`src/rtl/nibble_serial_adder_seq.sv`:
```
// Multi-cycle WIDTH-bit adder that time-multiplexes one 4-bit ripple-carry adder, LSB nibble first.
// Optional signed-overflow output `ovf` is enabled by defining NSADD_OVERFLOW_EN.

module ripple_carry_adder (
  input  logic [3:0] a,
  input  logic [3:0] b,
  input  logic       cin,
  output logic [3:0] sum,
  output logic       cout
);

  logic [4:0] carry;

  assign carry[0] = cin;

  for (genvar i = 0; i < 4; i++) begin : g_fa
    assign sum[i]     = a[i] ^ b[i] ^ carry[i];
    assign carry[i+1] = (a[i] & b[i]) | (carry[i] & (a[i] ^ b[i]));
  end

  assign cout = carry[4];

endmodule

module nibble_serial_adder_seq #(
  parameter int WIDTH = 16
) (
  input  logic             clk,
  input  logic             rst_n,
  input  logic             start_valid,
  output logic             start_ready,
  input  logic [WIDTH-1:0] op_a,
  input  logic [WIDTH-1:0] op_b,
  input  logic             cin,
  output logic             result_valid,
  input  logic             result_ready,
  output logic [WIDTH-1:0] sum,
  output logic             cout,
  output logic             busy
`ifdef NSADD_OVERFLOW_EN
  ,
  output logic             ovf
`endif
);

  localparam int NIB = WIDTH / 4;
  localparam int IW  = $clog2(NIB);

  typedef enum logic [1:0] {IDLE, RUN, DONE} state_t;

  state_t           state, state_nxt;
  logic [WIDTH-1:0] a_q, b_q;
  logic             carry_q;
  logic [IW-1:0]    idx;
  logic [3:0]       nib_a, nib_b, nib_sum;
  logic             nib_cout;
  logic             accept, last, release_res;

  assign accept      = (state == IDLE) && start_valid;
  assign last        = (state == RUN) && (idx == IW'(NIB - 1));
  assign release_res = (state == DONE) && result_ready;

  // The adder only ever sees the latched operands, so input changes after accept are harmless.
  assign nib_a = a_q[{idx, 2'b00} +: 4];
  assign nib_b = b_q[{idx, 2'b00} +: 4];

  ripple_carry_adder u_rca (
    .a    (nib_a),
    .b    (nib_b),
    .cin  (carry_q),
    .sum  (nib_sum),
    .cout (nib_cout)
  );

  always_ff @(posedge clk or negedge rst_n) begin
    if (!rst_n) state <= IDLE;
    else        state <= state_nxt;
  end

  always_comb begin
    state_nxt = state;
    case (state)
      IDLE:    if (accept)      state_nxt = RUN;
      RUN:     if (last)        state_nxt = DONE;
      DONE:    if (release_res) state_nxt = IDLE;
      default:                  state_nxt = IDLE;
    endcase
  end

  always_comb begin
    start_ready  = (state == IDLE);
    result_valid = (state == DONE);
    busy         = (state != IDLE);
  end

  // idx parks on the top nibble after the final pass rather than wrapping.
  always_ff @(posedge clk or negedge rst_n) begin
    if (!rst_n) begin
      a_q     <= '0;
      b_q     <= '0;
      carry_q <= 1'b0;
      idx     <= '0;
      sum     <= '0;
      cout    <= 1'b0;
    end else if (accept) begin
      a_q     <= op_a;
      b_q     <= op_b;
      carry_q <= cin;
      idx     <= '0;
    end else if (state == RUN) begin
      sum[{idx, 2'b00} +: 4] <= nib_sum;
      carry_q                <= nib_cout;
      if (last) cout <= nib_cout;
      else      idx  <= idx + 1'b1;
    end
  end

`ifdef NSADD_OVERFLOW_EN
  // Signed overflow: operands agree in sign but the top result bit does not.
  always_ff @(posedge clk or negedge rst_n) begin
    if (!rst_n)           ovf <= 1'b0;
    else if (last)        ovf <= (a_q[WIDTH-1] == b_q[WIDTH-1]) && (nib_sum[3] != a_q[WIDTH-1]);
    else if (release_res) ovf <= 1'b0;
  end
`endif

endmodule

```
`config.mk`:
```
export PLATFORM = ihp-sg13g2
export DESIGN_NAME = nibble_serial_adder_seq
export DESIGN_NICKNAME = d
export VERILOG_FILES = /design/src/rtl/nibble_serial_adder_seq.sv
export SDC_FILE = /design/constraint.sdc
export NUM_CORES = 1
export LEC_CHECK = 0
export ABC_AREA = 1
export BUFFER_PORTS_ARGS = -buffer_cell sg13g2_buf_2
export CELL_PAD_IN_SITES_DETAIL_PLACEMENT = 0
export CELL_PAD_IN_SITES_GLOBAL_PLACEMENT = 1
export CORE_MARGIN = 35
export CORE_UTILIZATION = 41
export CTS_BUF_LIST = sg13g2_buf_2
export CTS_CLUSTER_DIAMETER = 50
export DETAILED_ROUTE_END_ITERATION = 6
export PLACE_DENSITY = 0.81
export SLEW_MARGIN = 30
export SYNTH_ARGS = -nofsm -noshare
export SYNTH_HDL_FRONTEND = slang
export SYNTH_SLANG_ARGS = --single-unit
```
`constraint.sdc`:
```
create_clock -name clk -period 1.25 [get_ports clk]
set_input_delay 0.125 -clock clk [delete_from_list [all_inputs] [get_ports clk]]
set_output_delay 0.125 -clock clk [all_outputs]
set_load 0.005 [all_outputs]
```
### Word level (Yosys, flattened, before mapping)

Index checks and enable logic that the tools add are counted.
Widths: inputs -> output; s select.

* add/sub/neg operators: 2
* equal/unequal tests: 7
* shift-type cells: 4
* multiplexer cells: 10
* bitwise operators: 21
* reductions and logical operators: 10

Operator list (count)
* $shiftx 16x5->4: 2
* $bwmux 16: 1
* $shift 4x6->16 const A: 1
* $shiftx 4x6->16: 1
* $mux 2: 6
* $and 1x1->1: 8
* $xor 1x1->1: 8
* $neg 4->6: 1
* $pmux 2 s3: 1
* $reduce_and 3->1: 2
* $eq 2x2->1 const B: 2
* $ne 2x1->1 const B: 2
* $ne 2x2->1 const B: 2
* $or 1x1->1: 4
* $reduce_and 2->1: 2
* $reduce_bool 2->1: 2
* $logic_and 1x1->1: 3
* $add 2x1->2 const B: 1
* $eq 2x1->1 const B: 1
* $logic_not 2->1: 1
* $mux 1: 2
* $not 1->1: 1

* register bits after elaboration: 54
* input port bits: 37

### Logic depth before layout (Yosys ltp)

Gate-level depths: netlist of the first run.

* depth after elaboration: 12
* mapped depth: 15
* mapped depth without buffers: 14

### Cells and area by module

From an unflattened synthesis of the first run, not the netlist that was laid out.

* cells, all modules: 286
* area, all modules: 4541.1 sq um

By module, submodules not included
* nibble_serial_adder_seq: times used 1, cells each 262, area an instance 4301.6 sq um, sequential area each 2645.4 sq um
* ripple_carry_adder: times used 1, cells each 24, area an instance 239.5 sq um, sequential area each 0.0 sq um

### Least setup slack after synthesis of the first run

No wires, ideal clock.

* path type: register to register
* start point: register idx[0]
* end point: register sum[7]
* setup time: 0.131 ns
* arrival time: 1.085 ns
* data required time: 1.119 ns
* slack: 0.034 ns
* cell stages (with the launch flop): 13
* buffers on the path: 1
* clock period less this slack: 1.216 ns
* cell sequence: dfrbpq_1 -> buf_8 -> nor2_2 -> nand2_1 -> o21ai_1 -> nor2_1 -> xnor2_1 -> o21ai_1 -> nand2_1 -> nand2_1 -> nand2_2 -> nand2_2 -> a21oi_1

* word-level cells in the longest chain between the ends: 11
* elaborated cells between the ends (all ways): 23
* those cells by class: add/sub: 1; shift: 4; mux: 1; bitwise: 17

Ends and longest elaborated chain
* start, declared: RTL line 54 `logic [IW-1:0] idx;`
* start signal, assigned: RTL line 114 `else idx <= idx + 1'b1;`
* $shiftx 16x5->4, on equally long branches: RTL line 64, 65
* $xor 1x1->1: RTL line 17, 18
* $and 1x1->1: RTL line 18 `assign carry[i+1] = (a[i] & b[i]) | (carry[i] & (a[i] ^ b[i]));`
* $or 1x1->1: RTL line 18
* $and 1x1->1: RTL line 18
* $or 1x1->1: RTL line 18
* $and 1x1->1: RTL line 18
* $or 1x1->1: RTL line 18
* $xor 1x1->1: RTL line 17 `assign sum[i] = a[i] ^ b[i] ^ carry[i];`
* $shiftx 4x6->16: RTL line 111 `sum[{idx, 2'b00} +: 4] <= nib_sum;`
* $bwmux 16 *: RTL line 111
* end signal, assigned by index: RTL line 111
* end, declared: RTL line 37 `output logic [WIDTH-1:0] sum,`

Mark *: on every way between the ends. The rest lies on a longest branch, timed or not.
A chain may end at the register's enable or synchronous reset.

### Worst setup path in the final report of the first run

* start point: register idx[0]
* end point: register sum[14]

The elaborated chain is that of the path after synthesis.

==> results of run 1 <==
[worst paths after layout]
check | from | end | slack, ns | cells after the start
worst max-delay path | idx[0] | sum[14] | -0.11 | 9
worst min-delay path | start_valid | idx[0] | 0.03 | 2
worst max register to register | idx[0] | sum[14] | -0.11 | 9
worst min register to register | cout | cout | 0.31 | 2
max in group asynchronous | rst_n | sum[7] | 0.72 | 3
min in group asynchronous | rst_n | a_q[5] | 0.11 | 1
[cells in the final DEF (no fill, tap or decap), drive strengths merged]
| master | count |
|---|---|
| nor2b | 1 |
| mux2 | 33 |
| xor2 | 3 |
| o21ai | 5 |
| nand2b | 1 |
| a22oi | 6 |
| a21oi | 17 |
| nand3 | 9 |
| a221oi | 1 |
| dlygate4sd3 | 8 |
| nor2 | 28 |
| dfrbpq | 54 |
| inv | 16 |
| buf | 125 |
| xnor2 | 3 |
| or2 | 1 |
| nand2 | 41 |
[synth_stat cells]
| master | instances |
|---|---|
| a21oi_1 | 17 |
| a221oi_1 | 1 |
| a22oi_1 | 6 |
| buf_1 | 4 |
| buf_8 | 2 |
| dfrbpq_1 | 54 |
| inv_1 | 12 |
| inv_2 | 2 |
| mux2_1 | 33 |
| nand2_1 | 37 |
| nand2_2 | 4 |
| nand2b_1 | 1 |
| nand3_1 | 9 |
| nor2_1 | 25 |
| nor2_2 | 3 |
| nor2b_1 | 1 |
| o21ai_1 | 5 |
| or2_1 | 1 |
| xnor2_1 | 3 |
| xor2_1 | 3 |
[per-stage QoR]
stage / area (um^2) / setup WS, ns / setup TNS, ns / instances / hold WS, ns
after floorplan: 4400 / 0.0344 / 0 / 223 / 0.217
after global placement: 5210 / -0.159 / -1.24 / 319 / 0.286
after detailed placement: 5210 / -0.213 / -1.81 / 319 / 0.284
after CTS: 5390 / -0.0675 / -0.575 / 336 / 0.0104
after global routing: 5660 / -0.184 / -2.00 / 352 / 0.00121
final: 5660 / -0.111 / -1.02 / 352 / 0.0299
[critical path, delay by kind of cell (launching register included)]
kind / cells / cell delay, ns
flops: 1 / 0.24
mux: 1 / 0.09
xor+xnor: 2 / 0.35
buf+inv: 3 / 0.27
compound gates: 1 / 0.08
simple gates: 2 / 0.21
[area by class of cell]
cell class	count	area, um^2
fill	551	4490
sequential	54	2650
multi-input combinational	149	1670
timing repair buffer	124	1150
inverter	14	88.9
clock buffer	9	81.6
clock inverter	2	10.9
[timing repair]
action / CTS / global route
setup endpoints to repair: 14 / 18
setup buffers: 7 / 8
gates cloned: 0 / 0
resized for setup: 14 / 16
hold endpoints to repair: 0 / 8
hold buffers: 0 / 8
pin swaps: 7 / 10
[cell families after synthesis]
family	Yosys count	synth area share
AO/OA/AOI/OAI	29	0.0634
multiplexers	33	0.136
flip-flops	54	0.601
XOR/XNOR	6	0.0198
AND/OR/NAND/NOR	81	0.144
buffers and inverters	20	0.0355
[layer usage]
metal   part of all wire  up-vias  global-route usage
Metal5           0.00022        -                   0
Metal4             0.024        2                   0
Metal3              0.49       35              0.0717
Metal2              0.49      797              0.0899
Metal1                 -     1048                   -
[sequential cells by signal, indices dropped and copies added, names as in the netlist]
name     cells
a_q         16
b_q         16
carry_q      1
cout         1
idx          2
state        2
sum         16
==> out/results.tsv, run 1 <==
stage	metric	value	unit
global_routing	GRT Total Usage	0.0400	
timing	final worst slack	-0.111	ns
place	port bufs	56	
synthesis	post-synth top area cell	dfrbpq_1	
cts	deepest clock path buffer count	2	
cells_and_area	Antenna Cells	0	
synthesis	Avg Inst Size Synth	19.7	um^2
global_routing	first-pass GRT wire length	13200	um
synthesis	Yosys top cell area share	0.601	
die	core region area	10100	um^2
route	Wirelength per Cell	25.6	um
global_routing	vias in the first global route	1965	
die	die area	30100	um^2
die	# rows	26	
cts	CTS tree	done	
route	DRC violations left	0	
route	First DRT Iteration DRCs	86	
synthesis	Syn. warnings	1	
synthesis	Distinct cells, synth	20	
worst_setup_path	Worst EP arrival	1.51	ns
cells_and_area	Final Util	0.558	
global_routing	largest net degree at the start of global routing	9	
cells_and_area	Area Overhead vs Synth	28.5	%
synthesis	post-synthesis sequential area ratio	0.601	
synthesis	Cells after Synth	223	
route	DR WL Metal3	4410	um
route	Metal2 WL	4390	um
worst_setup_path	CP max-delay cell	dfrbpq_2	
worst_setup_path	Crit Path Category	flip-flop to flip-flop	
die	starting density of the core	0.434	
global_routing	total gr overflow	0	
route	Vias	1882	
route	total wire length	9020	um
die	Die Y	174	um
timing	endpoints failing setup	10	
min_path	Hold Crit Class	input pin to flip-flop	
cts	# H-tree levels	3	
timing	RSZ-0062 raised after global routing	true	
worst_setup_path	Setup crit end kind	flip-flop	
worst_setup_path	Crit Path Max Fanout	6	
synthesis	#FFs+latches synth	54	
timing	Worst slew margin	0.886	
timing	Hold Vio Cnt, Final	0	
cells_and_area	fin nets	389	
run_status	status	complete, but fails checks	
timing	Max Fclk	735	MHz
timing	Final Critical Period	1.36	ns
cts	clk sinks	54	
die	Die X	174	um
synthesis	post-synthesis net count	260	
synthesis	top post-synthesis cells by area	dfrbpq_1, mux2_1, nand2_1, nor2_1, a21oi_1	
timing	max-fanout violation count	0	
run_status	failing checks	setup timing	
route	1st-pass router iterations	4	
synthesis	synthesized area	4400	um^2
route	Metal4 Wirelength	216	um
worst_setup_path	slowest stage delay, CP	0.24	ns
timing	Tcrit/Tclk final	1.09	
die	# IOs	57	
place	GP Congestion	0.514	
global_routing	initial antenna violation count	0	
cts	root buffer cell	buf_2	
timing	Post-Route Skew	0.0108	ns
run	max_cap viols	0	
die	tapcells inserted	0	
route	post-route antenna net violation count	0	
cts	total CTS buffers	9	
worst_setup_path	crit path cell chain	nor2_2 > buf_8 > buf_8 > a22oi_1 > nand3_1 > xor2_1 > xor2_1 > buf_2 > mux2_1	
timing	Slew Viols, Final	0	
worst_setup_path	required time worst endpoint	1.40	ns
cts	Clock Pin Slew Worst Setup and Hold Paths	0.08	ns
cells_and_area	layout cell share with drive strength beyond 1	0.307	
place	DP Wirelength	7290	um
route	drt via density	5.35	
timing	Worst-Margin Slew	0.286	ns
cts	Skew-Pair Late Insertion Delay	0.27	ns
worst_setup_path	startpoint types	flip-flop	
Power of run 1 is left out: the tool's default activity adds up to more than one toggle a clock period on the data nets, which glitch-free logic cannot reach.
==> run 2: changes to the inputs <==
- PLACE_DENSITY: 0.81 -> 0.89
- SKIP_LAST_GASP: not set -> 1
==> run 2 against run 1 <==
  * Design area down 2.9%
  * Cell count down 3.4%
  * The run still ends with setup timing unresolved
  * Die area unchanged
  * Sequential cell count unchanged
  * Critical path depth unchanged
  * Worst hold slack better by 0.00077 ns
  * Fmax up 0.71%
  * Sequential share of layout area up 1.4 points
  * Non-clock buffer count down 12
  * First-iteration DRC count down 1.2%
==> out/results.tsv, run 2 (synthesized netlist as in run 1, its figures left out) <==
stage	metric	value	unit	change
cts	CTS tree	done		
route	drt via density	5.51		+3.0%
die	# rows	26		unchanged
global_routing	vias in the first global route	1947		-0.92%
worst_setup_path	Worst EP arrival	1.51	ns	about the same
timing	Max Fclk	740	MHz	+0.71%
global_routing	first-pass GRT wire length	13900	um	+4.9%
timing	max-fanout violation count	0		unchanged
worst_setup_path	Crit Path Max Fanout	6		unchanged
worst_setup_path	most frequent CP cell	o21ai_1		
route	First DRT Iteration DRCs	85		-1.2%
route	Metal4 Wirelength	252	um	+17%
cells_and_area	area of the multi-input gates	1670	um^2	unchanged
timing	Slew Viols, Final	0		unchanged
timing	Worst slew margin	0.888		+0.00209
worst_setup_path	slowest stage delay, CP	0.24	ns	about the same
global_routing	initial antenna violation count	0		unchanged
route	post-route antenna net violation count	0		unchanged
global_routing	total gr overflow	0		unchanged
cts	Skew-Pair Late Insertion Delay	0.27	ns	about the same
cells_and_area	most common cell after layout, fill and taps aside	buf_2		
cts	deepest clock path buffer count	2		unchanged
cells_and_area	layout cell share with drive strength beyond 1	0.312		+0.00495
timing	Worst-Margin Slew	0.281	ns	-0.00524 ns
min_path	Hold Path Stages	3		+1
worst_setup_path	Worst R2R Path Depth	9		unchanged
worst_setup_path	R2R Path Start	idx[1]		
cells_and_area	Area Overhead vs Synth	24.9	%	
timing	final worst slack	-0.102	ns	+0.00958 ns
worst_setup_path	startpoint types	flip-flop		
worst_setup_path	CP max-delay cell	dfrbpq_2		
timing	RSZ-0062 raised after global routing	true		
timing	endpoints failing setup	10		unchanged
route	Wirelength per Cell	27.8	um	+8.6%
die	core region area	10100	um^2	unchanged
cts	clk sinks	54		unchanged
place	port bufs	56		unchanged
cells_and_area	Fillers	562		+2.0%
route	top layer in use	Metal4		
die	starting density of the core	0.434		unchanged
route	DR WL Metal3	4280	um	-2.9%
cells_and_area	fin nets	377		-3.1%
route	Metal2 WL	4930	um	+12%
cts	total CTS buffers	9		unchanged
timing	Tcrit/Tclk final	1.08		-0.00767
min_path	Hold Crit Class	input pin to flip-flop		
run	max_cap viols	0		unchanged
worst_setup_path	crit path cell chain	buf_2 > nand2_2 > o21ai_1 > nor2_2 > xnor2_1 > o21ai_1 > xor2_1 > buf_1 > mux2_1		
die	tapcells inserted	0		unchanged
worst_setup_path	Setup crit end kind	flip-flop		
route	total wire length	9460	um	+4.9%
global_routing	largest net degree at the start of global routing	9		unchanged
cells_and_area	Final Util	0.542		-0.0159
cells_and_area	Reg area	2650	um^2	unchanged
die	# IOs	57		unchanged
worst_setup_path	Reg2Reg Setup Slack	-0.10	ns	about the same
global_routing	GRT Total Usage	0.0419		+0.00190
timing	WHS	0.0307	ns	+0.000773 ns
cells_and_area	commonest cells after routing, fill and taps aside	buf_2, dfrbpq_1, buf_1		
timing	Hold Vio Cnt, Final	0		unchanged
min_path	min-delay src	op_a[9]		
route	1st-pass router iterations	4		unchanged
worst_setup_path	kind of cell adding the most delay to the critical path	XOR/XNOR gates		
cts	root buffer cell	buf_2		
cells_and_area	Antenna Cells	0		unchanged
run_status	status	complete, but fails checks		
place	DP Wirelength	7810	um	+7.2%
cells_and_area	largest registers	a_q x16, b_q x16, sum x16		
die	Die X	174	um	unchanged
worst_setup_path	Crit Path Category	flip-flop to flip-flop		
place	GP Congestion	0.509		-1.1%
timing	Post-Route Skew	0.00740	ns	-0.00335 ns
cts	# H-tree levels	3		unchanged
worst_setup_path	R2R Path End	sum[14]		
die	Die Y	174	um	unchanged
die	die area	30100	um^2	unchanged
place	pre-CTS setup slack	-0.148	ns	+0.0651 ns
route	DRC violations left	0		unchanged
worst_setup_path	required time worst endpoint	1.41	ns	about the same
timing	Final Critical Period	1.35	ns	-0.00958 ns
cts	Clock Pin Slew Worst Setup and Hold Paths	0.07	ns	about the same
min_path	hold worst-path end	a_q[9]		
run_status	failing checks	setup timing		
route	Vias	1873		-0.48%
worst_setup_path	critical path buffer and inverter count	2		-1
[run 2: repair_timing]
action | CTS | global route
hold buffers | 0 | 5
pin swaps | 6 | 9
setup endpoints to repair | 15 | 18
endpoints found under the hold margin | 0 | 5
setup buffers | 4 | 3
gates resized for setup | 9 | 15
[run 2: final cells by class]
type                            count  area share
Sequential cell                    54       0.482
Multi-Input combinational cell    149       0.304
Timing Repair Buffer              112       0.181
Inverter                           14      0.0155
Clock buffer                        9      0.0149
Clock inverter                      2     0.00198
[run 2: worst reg2reg max path: cells and delay by family, from the launching register on]
kind	cells	stage delay (ns)
simple gates	2	0.14
compound gates	2	0.27
mux	1	0.10
buf+inv	2	0.21
xor+xnor	2	0.28
flops	1	0.24
[run 2: metal layers]
layer / up-vias / global-route usage
Metal5: - / 0
Metal4: 0 / 0
Metal3: 45 / 0.0689
Metal2: 805 / 0.102
Metal1: 1023 / -
[run 2: how the worst max path moves through the flow]
| stage | start | to | slack (ns) | depth (start not counted) |
|---|---|---|---|---|
| final | idx[1] | sum[14] | -0.10 | 9 |
| after global routing | idx[1] | sum[6] | -0.20 | 9 |
| after CTS | idx[1] | sum[11] | -0.07 | 10 |
| after detailed placement | idx[1] | sum[14] | -0.15 | 7 |
| after global placement | idx[0] | sum[2] | -0.08 | 10 |
| after floorplan | idx[0] | sum[7] | 0.03 | 12 |
[run 2: metrics by stage]
stage	instances	setup TNS [ns]	instance area [um^2]
after detailed placement	317	-1.18	5180
after global routing	340	-1.95	5500
final	340	-0.815	5500
after CTS	332	-0.534	5330
after global placement	317	-0.563	5180
after floorplan	223	0	4400
Power of run 2 is left out for the same reason.
==> run 3: changes to the inputs <==
- PLACE_DENSITY: 0.89 -> 0.77
==> run 3 against run 2 <==
  * The flow still finishes with violations (setup timing)
  * Clock-buffer cell count unchanged
  * Cell count is 2.6% lower
  * Non-clock buffer count down 9
  * Highest routed layer unchanged
  * Setup slack gained 0.0035 ns
  * Sequential share of layout area up 0.83 points
  * Sequential cell count is the same
  * Fmax rose by 0.26%
  * Clock skew up 0.0024 ns
==> out/results.tsv, run 3 (synthesized netlist as in run 1, its figures left out) <==
stage	metric	value	unit	change
run_status	status	complete, but fails checks		
run_status	failing checks	setup timing		
cts	Clock Pin Slew Worst Setup and Hold Paths	0.08	ns	about the same
timing	max-fanout violation count	0		unchanged
route	1st-pass router iterations	4		unchanged
route	Metal4 Wirelength	130	um	-48%
die	tapcells inserted	0		unchanged
timing	endpoints failing setup	14		+4
cells_and_area	Reg area	2650	um^2	unchanged
cells_and_area	Final Util	0.533		-0.00912
timing	Max Fclk	742	MHz	+0.26%
cells_and_area	largest registers	a_q x16, b_q x16, sum x16		
worst_setup_path	Setup crit end kind	flip-flop		
timing	WHS	0.0365	ns	+0.00582 ns
place	DP Wirelength	7460	um	-4.5%
cts	total CTS buffers	9		unchanged
global_routing	vias in the first global route	1957		+0.51%
cts	# H-tree levels	3		unchanged
route	Vias	1825		-2.6%
route	total wire length	9060	um	-4.2%
cells_and_area	layout cell share with drive strength beyond 1	0.326		+0.0145
timing	Final Critical Period	1.35	ns	-0.00349 ns
timing	RSZ-0062 raised after global routing	true		
route	drt via density	5.51		about the same
route	Wirelength per Cell	27.4	um	-1.6%
die	Die Y	174	um	unchanged
cells_and_area	Final Cell Area	5400	um^2	-1.7%
cells_and_area	Antenna Cells	0		unchanged
die	# rows	26		unchanged
timing	final worst slack	-0.0984	ns	+0.00349 ns
timing	Worst slew margin	0.869		-0.0191
route	First DRT Iteration DRCs	61		-28%
cells_and_area	Fillers	593		+5.5%
global_routing	total gr overflow	0		unchanged
worst_setup_path	Crit Path Category	flip-flop to flip-flop		
cells_and_area	fin nets	368		-2.4%
global_routing	first-pass GRT wire length	13200	um	-4.9%
run	max_cap viols	0		unchanged
global_routing	initial antenna violation count	0		unchanged
worst_setup_path	Worst R2R Path Depth	12		+3
route	Metal2 WL	4570	um	-7.3%
route	DR WL Metal3	4360	um	+1.9%
cells_and_area	commonest cells after routing, fill and taps aside	buf_2, dfrbpq_1, mux2_1		
route	DRC violations left	0		unchanged
cts	deepest clock path buffer count	2		unchanged
cts	hold buffer count at CTS	0		unchanged
cts	CTS tree	done		
cts	Skew-Pair Late Insertion Delay	0.26	ns	about the same
global_routing	largest net degree at the start of global routing	9		unchanged
worst_setup_path	Worst EP arrival	1.50	ns	about the same
place	placed instance area	5180	um^2	about the same
timing	Slew Viols, Final	0		unchanged
timing	Tcrit/Tclk final	1.08		-0.00279
worst_setup_path	Crit Path Max Fanout	5		-1
global_routing	GRT Total Usage	0.0394		-0.00247
die	starting density of the core	0.434		unchanged
min_path	Hold Path Stages	2		-1
die	# IOs	57		unchanged
place	port bufs	56		unchanged
die	Die X	174	um	unchanged
route	post-route antenna net violation count	0		unchanged
die	die area	30100	um^2	unchanged
timing	Worst-Margin Slew	0.329	ns	+0.0478 ns
cts	root buffer cell	buf_2		
min_path	Hold Crit Class	input pin to flip-flop		
worst_setup_path	startpoint types	flip-flop		
cts	clk sinks	54		unchanged
cells_and_area	most common cell after layout, fill and taps aside	buf_2		
place	GP Congestion	0.518		+1.9%
worst_setup_path	required time worst endpoint	1.40	ns	about the same
cells_and_area	Area Overhead vs Synth	22.8	%	
cells_and_area	area of the multi-input gates	1660	um^2	-0.76%
timing	Post-Route Skew	0.00983	ns	+0.00244 ns
die	core region area	10100	um^2	unchanged
timing	Hold Vio Cnt, Final	0		unchanged
-- run 3: cell count changes in the layout (fill, tap and decap cells not counted), sizes merged --
cell	change
dlygate4sd3	-5
buf	-4
-- run 3: metal layers --
metal / track usage / share of wire / vias up
Metal5: 0 / 0 / -
Metal4: 0 / 0.014 / 0
Metal3: 0.0715 / 0.48 / 21
Metal2: 0.0877 / 0.50 / 805
Metal1: - / - / 999
-- run 3: final cells by class --
type                            instances  area share
Clock buffer                            9      0.0151
Clock inverter                          2     0.00201
Inverter                               14      0.0161
Multi-Input combinational cell        149       0.307
Sequential cell                        54       0.490
Timing Repair Buffer                  103       0.169
-- run 3: metrics by stage --
step / cells / TNS, ns / setup WS, ns
final: 331 / -1.01 / -0.0984
after global routing: 331 / -2.11 / -0.177
after CTS: 328 / -0.441 / -0.0488
after detailed placement: 313 / -1.55 / -0.197
after global placement: 313 / -1.08 / -0.164
after floorplan: 223 / 0 / 0.0344
-- run 3: what timing repair did --
action | 4_1_cts | 5_1_grt
pin swaps | 6 | 2
setup endpoints to repair | 18 | 23
setup buffers | 5 | 3
endpoints found under the hold margin | 0 | 0
gates resized for setup | 19 | 5
-- run 3: worst max-delay path, cell delays in order (launching register included) --
cell      delay, ns
dfrbpq_2       0.25
buf_2          0.10
nand2_2        0.07
o21ai_1        0.13
nor2_2         0.07
xnor2_1        0.11
o21ai_1        0.15
nand2_1        0.10
nand2_1        0.06
nand2_2        0.07
nand2_2        0.05
nand2_1        0.05
nand2_1        0.03
-- run 3: path summary, 6_finish.rpt --
path | startpoint | slack (ns) | end
min in group asynchronous | rst_n | 0.09 | a_q[5]
max in group asynchronous | rst_n | 0.75 | sum[4]
hold reg to reg | a_q[5] | 0.31 | a_q[5]
hold / removal | start_valid | 0.04 | idx[0]
setup / recovery | idx[0] | -0.1 | carry_q
setup reg to reg | idx[0] | -0.1 | carry_q
Power of run 3 is left out for the same reason.
